### src/rtl/sap_ctrl_pkg.sv
// -----------------------------------------------------------------------------
// sap_ctrl_pkg
// Shared constants for the SAP control sequencer:
//   - sequencer geometry (T-states per instruction, control word width)
//   - control word bit indices CW_HLT..CW_FI
//   - opcode encodings OP_NOP..OP_HLT
//   - run/halt state enum
//   - cw_bit(): one-hot control word helper used by the microcode decode
// -----------------------------------------------------------------------------
package sap_ctrl_pkg;

  localparam int SEQ_STEPS    = 5;
  localparam int SEQ_CW_WIDTH = 16;

  // Control word bit map
  localparam int CW_HLT = 0;
  localparam int CW_MI  = 1;
  localparam int CW_RI  = 2;
  localparam int CW_RO  = 3;
  localparam int CW_IO  = 4;
  localparam int CW_II  = 5;
  localparam int CW_AI  = 6;
  localparam int CW_AO  = 7;
  localparam int CW_EO  = 8;
  localparam int CW_SU  = 9;
  localparam int CW_BI  = 10;
  localparam int CW_OI  = 11;
  localparam int CW_CE  = 12;
  localparam int CW_CO  = 13;
  localparam int CW_J   = 14;
  localparam int CW_FI  = 15;

  // Opcodes (IR upper nibble); 0x9-0xD are unassigned and decode as NOP
  localparam logic [3:0] OP_NOP = 4'h0;
  localparam logic [3:0] OP_LDA = 4'h1;
  localparam logic [3:0] OP_ADD = 4'h2;
  localparam logic [3:0] OP_SUB = 4'h3;
  localparam logic [3:0] OP_STA = 4'h4;
  localparam logic [3:0] OP_LDI = 4'h5;
  localparam logic [3:0] OP_JMP = 4'h6;
  localparam logic [3:0] OP_JC  = 4'h7;
  localparam logic [3:0] OP_JZ  = 4'h8;
  localparam logic [3:0] OP_OUT = 4'hE;
  localparam logic [3:0] OP_HLT = 4'hF;

  typedef enum logic {
    S_RUN  = 1'b0,
    S_HALT = 1'b1
  } seq_state_e;

  // Control word with only bit idx set
  function automatic logic [SEQ_CW_WIDTH-1:0] cw_bit(input int idx);
    return {{(SEQ_CW_WIDTH-1){1'b0}}, 1'b1} << idx;
  endfunction

endpackage

### src/rtl/sap_bus_driver_chk.sv
// -----------------------------------------------------------------------------
// sap_bus_driver_chk
// Simulation checker: at most one of RO/IO/AO/EO/CO may drive the shared bus
// in any cycle outside reset. Contains no synthesizable logic.
// Ports:
//   i_clk      clock
//   i_clr      synchronous reset (check disabled while high)
//   i_drivers  [4:0] {RO, IO, AO, EO, CO} control bits
// -----------------------------------------------------------------------------
module sap_bus_driver_chk (
  input logic       i_clk,
  input logic       i_clr,
  input logic [4:0] i_drivers
);

  a_single_bus_driver: assert property (
    @(posedge i_clk) disable iff (i_clr) ($countones(i_drivers) <= 1)
  );

endmodule

### src/rtl/sap_microcode_rom.sv
// -----------------------------------------------------------------------------
// sap_microcode_rom
// Purely combinational microcode decode {opcode, step, flags} -> control word.
// T0/T1 are the common fetch; T2..T4 are opcode specific. Flags only matter
// for JC/JZ at T2.
// Ports:
//   i_opcode    [3:0]         instruction opcode
//   i_step      [STEP_W-1:0]  T-state to decode
//   i_flag_c                  carry flag
//   i_flag_z                  zero flag
//   o_ctrl_word [CW_WIDTH-1:0] active-high control lines
// -----------------------------------------------------------------------------
module sap_microcode_rom
  import sap_ctrl_pkg::*;
#(
  parameter int STEP_W   = 3,
  parameter int CW_WIDTH = SEQ_CW_WIDTH
) (
  input  logic [3:0]          i_opcode,
  input  logic [STEP_W-1:0]   i_step,
  input  logic                i_flag_c,
  input  logic                i_flag_z,
  output logic [CW_WIDTH-1:0] o_ctrl_word
);

  logic [SEQ_CW_WIDTH-1:0] w_cw;

  // Microcode table decode
  always_comb begin
    w_cw = '0;
    case (i_step)
      STEP_W'(0): w_cw = cw_bit(CW_CO) | cw_bit(CW_MI);
      STEP_W'(1): w_cw = cw_bit(CW_RO) | cw_bit(CW_II) | cw_bit(CW_CE);
      STEP_W'(2): begin
        case (i_opcode)
          OP_LDA, OP_ADD, OP_SUB, OP_STA: w_cw = cw_bit(CW_IO) | cw_bit(CW_MI);
          OP_LDI: w_cw = cw_bit(CW_IO) | cw_bit(CW_AI);
          OP_JMP: w_cw = cw_bit(CW_IO) | cw_bit(CW_J);
          OP_JC: begin
            if (i_flag_c) w_cw = cw_bit(CW_IO) | cw_bit(CW_J);
            else          w_cw = '0;
          end
          OP_JZ: begin
            if (i_flag_z) w_cw = cw_bit(CW_IO) | cw_bit(CW_J);
            else          w_cw = '0;
          end
          OP_OUT: w_cw = cw_bit(CW_AO) | cw_bit(CW_OI);
          OP_HLT: w_cw = cw_bit(CW_HLT);
          default: w_cw = '0;
        endcase
      end
      STEP_W'(3): begin
        case (i_opcode)
          OP_LDA:         w_cw = cw_bit(CW_RO) | cw_bit(CW_AI);
          OP_ADD, OP_SUB: w_cw = cw_bit(CW_RO) | cw_bit(CW_BI);
          OP_STA:         w_cw = cw_bit(CW_AO) | cw_bit(CW_RI);
          default:        w_cw = '0;
        endcase
      end
      STEP_W'(4): begin
        case (i_opcode)
          OP_ADD:  w_cw = cw_bit(CW_EO) | cw_bit(CW_AI) | cw_bit(CW_FI);
          OP_SUB:  w_cw = cw_bit(CW_EO) | cw_bit(CW_AI) | cw_bit(CW_FI) | cw_bit(CW_SU);
          default: w_cw = '0;
        endcase
      end
      default: w_cw = '0;
    endcase
  end

  assign o_ctrl_word = CW_WIDTH'(w_cw);

endmodule

### src/rtl/sap_control_sequencer.sv
// -----------------------------------------------------------------------------
// sap_control_sequencer
// Control unit for the 8-bit bus CPU: T-state counter plus RUN/HALT state,
// feeding sap_microcode_rom to produce the 16-bit control word.
// Optional feature macro: SAP_SEQ_EARLY_END_EN -- when defined, an
// instruction returns to T0 as soon as its next execute step (>= T2) would
// decode to an all-zero word (HLT excluded).
// Ports:
//   CLK        system clock, posedge
//   CLR        synchronous active-high reset (priority over step_en)
//   step_en    sequencer clock enable (low freezes step/state)
//   opcode     [3:0] IR upper nibble, stable from T2 onward
//   flag_c     latched carry flag
//   flag_z     latched zero flag
//   ctrl_word  [CW_WIDTH-1:0] active-high control lines, 0 during CLR/HALT
//   step       [2:0] current T-state (zero-extended)
//   halted     high in HALT state
// -----------------------------------------------------------------------------
module sap_control_sequencer
  import sap_ctrl_pkg::*;
#(
  parameter int STEPS    = SEQ_STEPS,
  parameter int CW_WIDTH = SEQ_CW_WIDTH
) (
  input  logic                CLK,
  input  logic                CLR,
  input  logic                step_en,
  input  logic [3:0]          opcode,
  input  logic                flag_c,
  input  logic                flag_z,
  output logic [CW_WIDTH-1:0] ctrl_word,
  output logic [2:0]          step,
  output logic                halted
);

  localparam int STEP_W = $clog2(STEPS);
  localparam logic [STEP_W-1:0] STEP_LAST = STEP_W'(STEPS - 1);
  localparam logic [STEP_W-1:0] STEP_HLT  = STEP_W'(2);  // T-state carrying HLT
  localparam logic [STEP_W-1:0] STEP_PARK = STEP_W'(3);  // step value while halted

  logic [STEP_W-1:0]   r_step;
  seq_state_e          r_state;
  logic [STEP_W-1:0]   w_step_inc;
  logic [STEP_W-1:0]   w_step_next;
  logic [CW_WIDTH-1:0] w_cw_rom;

  sap_microcode_rom #(.STEP_W(STEP_W), .CW_WIDTH(CW_WIDTH)) u_rom (
    .i_opcode    (opcode),
    .i_step      (r_step),
    .i_flag_c    (flag_c),
    .i_flag_z    (flag_z),
    .o_ctrl_word (w_cw_rom)
  );

  // Plain modulo-STEPS increment
  always_comb begin
    if (r_step == STEP_LAST) w_step_inc = '0;
    else                     w_step_inc = r_step + STEP_W'(1);
  end

`ifdef SAP_SEQ_EARLY_END_EN
  logic [CW_WIDTH-1:0] w_cw_peek;

  // Flags are tied high here so a conditional jump always runs its T2; the
  // real flag decision is made by the main decode while T2 is current.
  sap_microcode_rom #(.STEP_W(STEP_W), .CW_WIDTH(CW_WIDTH)) u_rom_peek (
    .i_opcode    (opcode),
    .i_step      (w_step_inc),
    .i_flag_c    (1'b1),
    .i_flag_z    (1'b1),
    .o_ctrl_word (w_cw_peek)
  );

  // Skip the zero-word tail of an instruction
  always_comb begin
    if ((w_step_inc >= STEP_W'(2)) && (w_cw_peek == '0) && (opcode != OP_HLT))
      w_step_next = '0;
    else
      w_step_next = w_step_inc;
  end
`else
  // Every instruction runs the full STEPS T-states
  always_comb begin
    w_step_next = w_step_inc;
  end
`endif

  // Step counter and RUN/HALT state machine
  always_ff @(posedge CLK) begin
    if (CLR) begin
      r_step  <= '0;
      r_state <= S_RUN;
    end else if (r_state == S_HALT) begin
      r_step  <= STEP_PARK;
      r_state <= S_HALT;
    end else if (step_en) begin
      if ((r_step == STEP_HLT) && (opcode == OP_HLT)) begin
        r_step  <= STEP_PARK;
        r_state <= S_HALT;
      end else begin
        r_step  <= w_step_next;
        r_state <= S_RUN;
      end
    end else begin
      r_step  <= r_step;
      r_state <= r_state;
    end
  end

  // CLR blanks the word in the same cycle, before the counter has reset
  always_comb begin
    if (CLR || (r_state == S_HALT)) ctrl_word = '0;
    else                            ctrl_word = w_cw_rom;
  end

  assign step   = 3'(r_step);
  assign halted = (r_state == S_HALT);

  sap_bus_driver_chk u_bus_chk (
    .i_clk     (CLK),
    .i_clr     (CLR),
    .i_drivers ({ctrl_word[CW_RO], ctrl_word[CW_IO], ctrl_word[CW_AO],
                 ctrl_word[CW_EO], ctrl_word[CW_CO]})
  );

endmodule
### config.mk
export PLATFORM = ihp-sg13g2
export DESIGN_NAME = sap_control_sequencer
export DESIGN_NICKNAME = d
export VERILOG_FILES = /design/src/rtl/sap_ctrl_pkg.sv /design/src/rtl/sap_bus_driver_chk.sv /design/src/rtl/sap_microcode_rom.sv /design/src/rtl/sap_control_sequencer.sv
export SDC_FILE = /design/constraint.sdc
export NUM_CORES = 1
export LEC_CHECK = 0
export ABC_AREA = 1
export BUFFER_PORTS_ARGS = -buffer_cell sg13g2_buf_2
export CAP_MARGIN = 5
export CORE_AREA = 17 17 80 83
export DETAILED_ROUTE_END_ITERATION = 10
export DIE_AREA = 0 0 97 100
export PLACE_DENSITY = 0.52
export SLEW_MARGIN = 10
export SYNTH_ARGS = -nofsm -noshare
export SYNTH_HDL_FRONTEND = slang
export SYNTH_SLANG_ARGS = --single-unit
### constraint.sdc
create_clock -name CLK -period 1.1 [get_ports CLK]
set_clock_uncertainty 0.15 [all_clocks]
set_input_delay 0.055 -clock CLK [delete_from_list [all_inputs] [get_ports CLK]]
set_output_delay 0.055 -clock CLK [all_outputs]
set_load 0.02 [all_outputs]
==> impl_metrics.ini, run 1 <==
[worst_setup_path]
arrival_ns = 0.89
worstSetupPathType = flop to output pin
cp-start-kind = flop
timing.critical_path.to_type = output pin
cp.required_ns = 0.89
cp_max_fo = 6

[timing]
fin_crit_sh_pct = 99.5
tightest_slew_ns = 0.166
rsz0062_at_grt = true
setup_viol_count_final = 0
finalHoldViolCount = 0
slew_violations = 0
drv_fanout = 0
maxSlewHeadroom_pct = 93.4
tns_ns = 0
max_freq_mhz = 913
finalCriticalPeriod_ns = 1.09

[grt]
grt_overflow = 0
grt_max_degree = 8
antenna_found_initial = 0
gr-usage-all-layers_pct = 3.79
grt_first_pass_wirelength_um = 4030
grt_pass1_vias = 700

[synthesis]
seq_area_frac_synth_pct = 22.1
synthDistinctLibCells = 21
synth.area.top_cells = dfrbpq_1, nand2_1, nor2_1
synth_top_area_share_pct = 22.1
syn_inst = 88
muxShareOfSynthArea_pct = 0
synth.avg_cell_area_um2 = 10.1
yosys.area_share.simple_pct = 56.0
synthXorXnorAreaFrac_pct = 0
synth_compound_area_share_pct = 8.59
ys_ff_latch = 4
yosysTopAreaCell = dfrbpq_1
syn_area_um2 = 887
ys_warn_count = 1
synth_comb_area_leader = simple AND/OR/NAND/NOR gates

[drt]
wl_metal4_um = 51
drtPass1Iterations = 4
drc = 0
routed_wirelength_um = 2700
viasPerCell = 5.08
vias = 706
metal2_length_um = 1400
topRoutingLayerUsed = Metal4
post_drt_wl_per_cell_um = 19.4
ant_nets = 0
wl_metal3_um = 1250
drt_iter0_drc = 37

[layout]
nNetsFinal = 150
regArea_um2 = 203
antenna_cells = 0
final_cell_mix = buf_2, nand2_1, buf_1
multiInputGateArea_um2 = 595
postLayoutCellArea_mm2 = 0.00142
area_growth_pct = 59.9
drive_above_1_share_pct = 38.1
fill_cells = 276
layout.cells.most_common = buf_2
utilization_pct = 37.6

[worst_hold_path]
hp-class = input port to flop

[floorplanning]
start_util_pct = 23.5
dieArea_mm2 = 0.00970
ios = 29
die_x_um = 97
row_count = 16
tapcell.inserted = 0
core_area_mm2 = 0.00377
die_y_um = 100

[placement]
port_buffers = 28
dp_hpwl_um = 2160
post_dp_cell_area_mm2 = 0.00116
place.gp.congestion = 0.489

[power_and_ir_drop]
cellLeakagePower_nw = 150
p_per_area_mw_per_mm2 = 302
irDropWorstVdd_mv = 3.27

[clocking]
cts_buffer_depth = 2
htreeDepth = 1
clk_transition_reported_paths_ns = 0.03
clock_latency_ns = 0.14
cts.sink_count = 4
cts_tree = built
cts_buffers = 3
cts_root_buf = buf_2

[status]
status = complete, no violations

[job]
cap_violations = 0
[path summary, 6_finish.rpt]
path / slack [ns] / end / start / cells past startpoint
worst min-delay path: 0.07 / halted$_SDFF_PP0_ / opcode[0] / 4
worst max register to register: 0.11 / halted$_SDFF_PP0_ / step[0]$_SDFFE_PP0P_ / 7
worst min register to register: 0.18 / step[0]$_SDFFE_PP0P_ / halted$_SDFF_PP0_ / 2
worst max-delay path: 0.005 / ctrl_word[7] / step[0]$_SDFFE_PP0P_ / 5
[per-layer routing]
| layer | GRT usage [%] | vias to the layer above |
|---|---|---|
| Metal3 | 6.19 | 11 |
| Metal2 | 9.43 | 318 |
| Metal1 | - | 377 |
| Metal5 | 0 | - |
| Metal4 | 0 | 0 |
[cells in the mapped netlist]
cell type	n
nand4_1	2
inv_2	2
nor2b_1	4
and2_1	1
dfrbpq_1	4
nand2_1	22
buf_1	2
nor4_1	1
a21oi_1	6
nor3_2	2
nand2_2	1
nor2_1	10
nor3_1	3
nand3_1	7
nand2b_1	1
inv_4	2
tiehi	1
o21ai_1	1
inv_1	11
a21o_1	1
nor2_2	4
[sequential cells by signal (all words and copies together) (netlist names)]
register  flops
halted        1
step          3
[critical path, stage by stage, from the launching register on]
cell and delay (ns):
dfrbpq_2 0.23, nand2_2 0.08, nor2_2 0.13, nand4_1 0.16, nand2_1 0.06, buf_2 0.10
[what timing repair did]
action                                  in CTS  in global routing
gates resized for setup                      3                 11
pin swaps                                    2                  8
hold endpoints to repair                     4                  0
endpoints found under the setup margin      10                 15
gates cloned                                 0                  0
hold buffers                                 2                  0
setup buffers                                3                 12
[logic make-up after synthesis]
logic type	count (synthesis)
flops	4
buf+inv	17
simple gates	58
other cells	1
compound gates	8
[cell type report]
cell class | instances | area share [%]
timing repair buffer | 47 | 32.7
inverter | 15 | 7.03
tie | 4 | 2.05
sequential | 4 | 14.3
multi-input combinational | 66 | 41.9
clock buffer | 3 | 1.92
[power breakdown]
part | internal (mW) | switching (mW) | total [mW]
registers | 0.206 | 0.00638 | 0.212
clock network | 0.0531 | 0.0351 | 0.0883
logic | 0.0570 | 0.0707 | 0.128
total | 0.316 | 0.112 | 0.428
[stage by stage]
step           hold slack, ns  worst slack (ns)  total power, mW  instances
2_1_floorplan         -0.0423            0.0359            0.270         91
5_1_grt                0.0949           -0.0980            0.450        139
3_3_place_gp           0.0518            0.0951            0.312        119
6_report               0.0660           0.00525            0.428        139
4_1_cts                0.0481          -0.00568            0.412        127
3_5_place_dp           0.0575            0.0833            0.313        119
Note: power is estimated with default switching activity, not from simulation.
==> run 2: changes to the inputs <==
CELL_PAD_IN_SITES_DETAIL_PLACEMENT = 2   (was unset)
CELL_PAD_IN_SITES_GLOBAL_PLACEMENT = 2   (was unset)
CORE_AREA = unset   (was 17 17 80 83)
CORE_MARGIN = 17   (was unset)
CORE_UTILIZATION = 23   (was unset)
DIE_AREA = unset   (was 0 0 97 100)
PLACE_DENSITY = unset   (was 0.52)
PLACE_DENSITY_LB_ADDON = 0.2   (was unset)
==> run 2 against run 1 <==
  * The flow now finishes with violations (setup timing)
  * Cell area is 6.4% higher
  * Critical path depth unchanged
  * Sequential power about the same
  * Die area fell by 4.8%
  * Cell count grew 4.3%
  * Critical path type unchanged
  * Largest cell class unchanged
  * Largest power group unchanged
==> impl_metrics.ini, run 2 (synthesized netlist as in run 1, its figures left out) <==
[floorplanning]
start_util_pct = 25.5
ios = 29
dieArea_mm2 = 0.00924
core_area_mm2 = 0.00348
die_x_um = 96.1
row_count = 15
tapcell.inserted = 0
die_y_um = 96.1

[drt]
routed_wirelength_um = 3710
ant_nets = 0
drc = 0
viasPerCell = 5.14
drt_iter0_drc = 36
vias = 746
drtPass1Iterations = 4
post_drt_wl_per_cell_um = 25.6

[grt]
grt_overflow = 0
antenna_found_initial = 0
grt_first_pass_wirelength_um = 5030
grt_max_degree = 7
grt_pass1_vias = 766
gr-usage-all-layers_pct = 4.95

[layout]
final_cell_mix = buf_2, nand2_1, buf_1
largest_reg_flops = 3
antenna_cells = 0
instances_no_fill = 145
utilization_pct = 43.3
nNetsFinal = 156
drive_above_1_share_pct = 41.4
layout.cells.most_common = buf_2
area_growth_pct = 70.1

[status]
status = finished with violations
failed_checks = setup timing

[clocking]
htreeDepth = 1
clock_latency_ns = 0.14
clk_transition_reported_paths_ns = 0.04
cts_tree = built
cts_buffers = 3
cts_buffer_depth = 2
cts_root_buf = buf_2
cts.sink_count = 4

[worst_setup_path]
worstSetupPathType = flop to output pin
cp-start-kind = flop
cp.required_ns = 0.89
timing.critical_path.to_type = output pin
arrival_ns = 0.96
cp_max_fo = 6

[placement]
port_buffers = 28
place.gp.congestion = 0.473
dp_hpwl_um = 2590
placed_cells = 118

[timing]
tightest_slew_ns = 0.159
setup_viol_count_final = 7
max_freq_mhz = 857
finalHoldViolCount = 0
fin_crit_sh_pct = 106
slew_violations = 0
drv_fanout = 0
finalCriticalPeriod_ns = 1.17
rsz0062_at_grt = true
maxSlewHeadroom_pct = 93.6
fin_ws_ns = -0.0667

[power_and_ir_drop]
p_total_mw = 0.457
p_per_area_mw_per_mm2 = 303
irDropWorstVdd_mv = 3.57
cellLeakagePower_nw = 128

[worst_hold_path]
hp-class = input port to flop

[job]
cap_violations = 0
run 2: cell count changes in the layout (fill, tap and decap cells not counted), sizes merged:
cell  before  now
buf       48   54
run 2: metal layers:
layer / wire length [µm] / global-route usage [%] / part of all wire (%) / vias up
Metal1: - / - / - / 390
Metal2: 2190 / 13.1 / 59 / 352
Metal3: 1510 / 7.44 / 41 / 4
Metal4: 7 / 0 / 0.19 / 0
Metal5: 0 / 0 / 0 / -
run 2: per-stage QoR:
stage                     setup TNS [ns]  hold slack (ns)  instance area, µm²  setup WS [ns]
after detailed placement               0           0.0567                1160         0.0362
after global routing               -1.29           0.0909                1510         -0.149
final                             -0.290           0.0675                1510        -0.0667
after floorplan                        0          -0.0423                 909         0.0359
after global placement                 0           0.0543                1160         0.0668
after CTS                        -0.0113           0.0605                1290        -0.0113
run 2: power by group:
group | switching [mW] | internal (mW)
combinational | 0.0822 | 0.0690
sequential | 0.00722 | 0.206
clock | 0.0398 | 0.0532
total | 0.129 | 0.328
run 2: timing repair:
action	CTS	global route
setup endpoints to repair	13	16
hold endpoints to repair	4	0
hold buffers	2	0
resized for setup	6	16
setup buffers	6	17
pin swaps	2	9
run 2: critical path, stage by stage, from the launching register on:
cell and delay, ns:
dfrbpq_2 0.23, buf_1 0.09, nor3_2 0.11, nand2_2 0.10
nor3_1 0.15, buf_2 0.15
run 2: area by class of cell:
| type | count | area, µm² |
|---|---|---|
| clock buffers | 3 | 27.2 |
| repair buffers | 53 | 546 |
| fillers | 265 | 1970 |
| inverters | 15 | 105 |
| flip-flops and latches | 4 | 203 |
| tie cells | 4 | 29.0 |
| multi-input cells | 66 | 599 |
run 2: worst paths after layout:
| path | from | cells after the start | endpoint | slack [ns] |
|---|---|---|---|---|
| max reg2reg | step[0]$_SDFFE_PP0P_ | 7 | halted$_SDFF_PP0_ | 0.06 |
| min reg2reg | halted$_SDFF_PP0_ | 2 | halted$_SDFF_PP0_ | 0.18 |
| min | opcode[0] | 4 | halted$_SDFF_PP0_ | 0.07 |
| max | step[0]$_SDFFE_PP0P_ | 5 | ctrl_word[9] | -0.07 |
==> run 3: changes to the inputs <==
--- a/config.mk
+++ b/config.mk
@@ -12,5 +12,5 @@
 export CELL_PAD_IN_SITES_GLOBAL_PLACEMENT = 2
 export CORE_MARGIN = 17
-export CORE_UTILIZATION = 23
+export CORE_UTILIZATION = 25
 export DETAILED_ROUTE_END_ITERATION = 10
 export PLACE_DENSITY_LB_ADDON = 0.2
@@ -18,3 +18,4 @@
 export SYNTH_ARGS = -nofsm -noshare
 export SYNTH_HDL_FRONTEND = slang
+export SYNTH_HIERARCHICAL = 1
 export SYNTH_SLANG_ARGS = --single-unit
==> constraint.sdc (replaced) <==
create_clock -name CLK -period 1.1 [get_ports CLK]
set_clock_uncertainty 0.15 [all_clocks]
set_input_delay 0.33 -clock CLK [delete_from_list [all_inputs] [get_ports CLK]]
set_output_delay 0.33 -clock CLK [all_outputs]
set_load 0.02 [all_outputs]
==> run 3 against run 2 <==
  * The run still ends with setup timing unresolved
  * Core utilization increased by 9.7 points
  * Via count increased by 14%
  * Area after synthesis increased by 12%
  * Non-clock buffer count increased by 8
  * Sequential power about the same
  * Worst setup slack got worse by 0.36 ns
  * First-iteration DRC count increased by 53%
  * Critical path type unchanged
==> impl_metrics.ini, run 3 <==
[grt]
gr-usage-all-layers_pct = 5.79
grt_overflow = 0
grt_pass1_vias = 888
grt_max_degree = 8
antenna_found_initial = 0
grt_first_pass_wirelength_um = 6010

[timing]
drv_fanout = 0
finalCriticalPeriod_ns = 1.52
setup_viol_count_final = 17
slew_violations = 0
fin_crit_sh_pct = 139
fin_ws_ns = -0.424
tns_ns = -5.59
finalHoldViolCount = 0
maxSlewHeadroom_pct = 93.3
tightest_slew_ns = 0.169
max_freq_mhz = 656
rsz0062_at_grt = true

[worst_setup_path]
worstSetupPathType = flop to output pin
max_stage_delay_ns = 0.21
timing.critical_path.to_type = output pin
cp_max_fo = 4
crit_top_cell = buf_2
cp-startpoint = step[0]$_SDFFE_PP0P_
cp_cell_sequence = buf_1, buf_2, nor3_2, nand2b_2, inv_2, nor2b_1, buf_2
r2r_cells = 4
r2r_end = step[1]$_SDFFE_PP0P_
rr_startpoint = step[0]$_SDFFE_PP0P_
slowest_stage = dfrbpq_2
cp.required_ns = 0.62
reg2reg_slack_ns = 0.09
cp-start-kind = flop
arrival_ns = 1.04

[layout]
final_cell_mix = buf_2, buf_1, buf_8
postLayoutCellArea_mm2 = 0.00202
drive_above_1_share_pct = 56.4
regArea_um2 = 201
multiInputGateArea_um2 = 795
antenna_cells = 0
nNetsFinal = 175
largest_reg_flops = 3
fill_cells = 254
area_growth_pct = 102
utilization_pct = 53.0

[synthesis]
netlist_top_cells_count = nand2_1, inv_1, nor2b_1
ys_ff_latch = 4
synth_ff_type = dfrbpq_1
syn_area_um2 = 998
seq_area_frac_synth_pct = 19.6
synthDistinctLibCells = 23
yosysMostFrequentCell = nand2_1
yosysTopAreaCell = dfrbpq_1
syn_inst = 100
synth_top_area_share_pct = 19.6
synth.avg_cell_area_um2 = 9.98
ys_warn_count = 4
synth.area.top_cells = dfrbpq_1, nor2b_1, nand2_1

[power_and_ir_drop]
p_per_area_mw_per_mm2 = 265
p_total_mw = 0.534
cellLeakagePower_nw = 129
irDropWorstVdd_mv = 3.19

[drt]
wl_metal3_um = 1540
drtPass1Iterations = 4
drt_iter0_drc = 55
vias = 850
drc = 0
ant_nets = 0
post_drt_wl_per_cell_um = 25.8
topRoutingLayerUsed = Metal4
wl_metal4_um = 102
routed_wirelength_um = 4250
viasPerCell = 5.15
metal2_length_um = 2610

[clocking]
clock_latency_ns = 0.14
cts_buffer_depth = 2
htreeDepth = 1
cts_buffers = 3
cts.hold.buffers_added = 0
clk_transition_reported_paths_ns = 0.04
cts_root_buf = buf_2
cts_tree = built
cts.sink_count = 4

[floorplanning]
start_util_pct = 26.2
row_count = 16
ios = 29
core_area_mm2 = 0.00380
dieArea_mm2 = 0.00944
die_x_um = 97.2
die_y_um = 97.2
tapcell.inserted = 0

[placement]
dp_hpwl_um = 2830
place.gp.congestion = 0.474
port_buffers = 28
post_dp_cell_area_mm2 = 0.00154

[worst_hold_path]
hp-class = flop to flop
holdPathStages = 2
hp-start = halted$_SDFF_PP0_
hold_end = halted$_SDFF_PP0_

[job]
cap_violations = 0

[status]
status = finished with violations
failed_checks = setup timing
## run 3: cell count changes after synthesis, moves of 2 or more
cell,change
a21oi_1,+2
nand3_1,-4
nand2_1,-3
nand3b_1,+2
nor2b_1,+12
inv_1,+5
## run 3: kinds of logic (layout without fill, tap and decap cells)
| family | Yosys count | after routing | share of synthesized area [%] |
|---|---|---|---|
| xor gates and xnor gates | 1 | 1 | 1.45 |
| DFF | 4 | 4 | 19.6 |
| buffers and inverters | 21 | 83 | 13.5 |
| other | 1 | 4 | 0.727 |
| AOI/OAI and AO/OA | 9 | 9 | 8.55 |
| and+or+nand+nor | 64 | 64 | 56.2 |
## run 3: how the worst max path moves through the flow
stage                    end  slack (ns)  cells after the start
2_1_floorplan  ctrl_word[15]       -0.18                      6
3_3_place_gp    ctrl_word[4]       -0.42                      9
3_5_place_dp    ctrl_word[4]       -0.44                      9
4_1_cts         ctrl_word[7]       -0.36                      8
5_1_grt         ctrl_word[8]       -0.50                      7
6_report        ctrl_word[8]       -0.42                      7
## run 3: cell type report
cell class | instances | area share (%)
repair buffers | 61 | 40.9
multi-input cells | 74 | 39.4
flip-flops and latches | 4 | 9.99
inverters | 18 | 6.57
clock buffers | 4 | 1.71
tie cells | 4 | 1.44
## run 3: through the flow
stage / std cells / worst slack, ns / hold slack [ns]
finish: 165 / -0.424 / 0.188
global route: 165 / -0.500 / 0.221
CTS: 162 / -0.355 / 0.190
detailed placement: 156 / -0.443 / 0.178
global placement: 156 / -0.424 / 0.157
floorplan: 103 / -0.178 / 0.213
## run 3: report_power, final
| part | internal (mW) | total [mW] | switching [mW] |
|---|---|---|---|
| Combinational | 0.114 | 0.218 | 0.104 |
| Sequential | 0.206 | 0.210 | 0.00442 |
| Clock | 0.0635 | 0.106 | 0.0428 |
| Total | 0.383 | 0.534 | 0.152 |
## run 3: repair_timing
item                       CTS  global route
setup buffers                5             3
pin swaps                   10            10
setup endpoints to repair   18            18
cloned                       0             0
hold endpoints to repair     0             0
resized for setup           33            19
## run 3: metal layers
| layer | track usage, % | vias up |
|---|---|---|
| Metal5 | 0 | - |
| Metal4 | 0 | 0 |
| Metal3 | 7.54 | 16 |
| Metal2 | 16.9 | 402 |
| Metal1 | - | 432 |
## run 3: critical path: cells and delay by family, from the launching register on
family	cells	cell delay [ns]
DFF	1	0.21
buffers and inverters	4	0.33
and+or+nand+nor	3	0.35
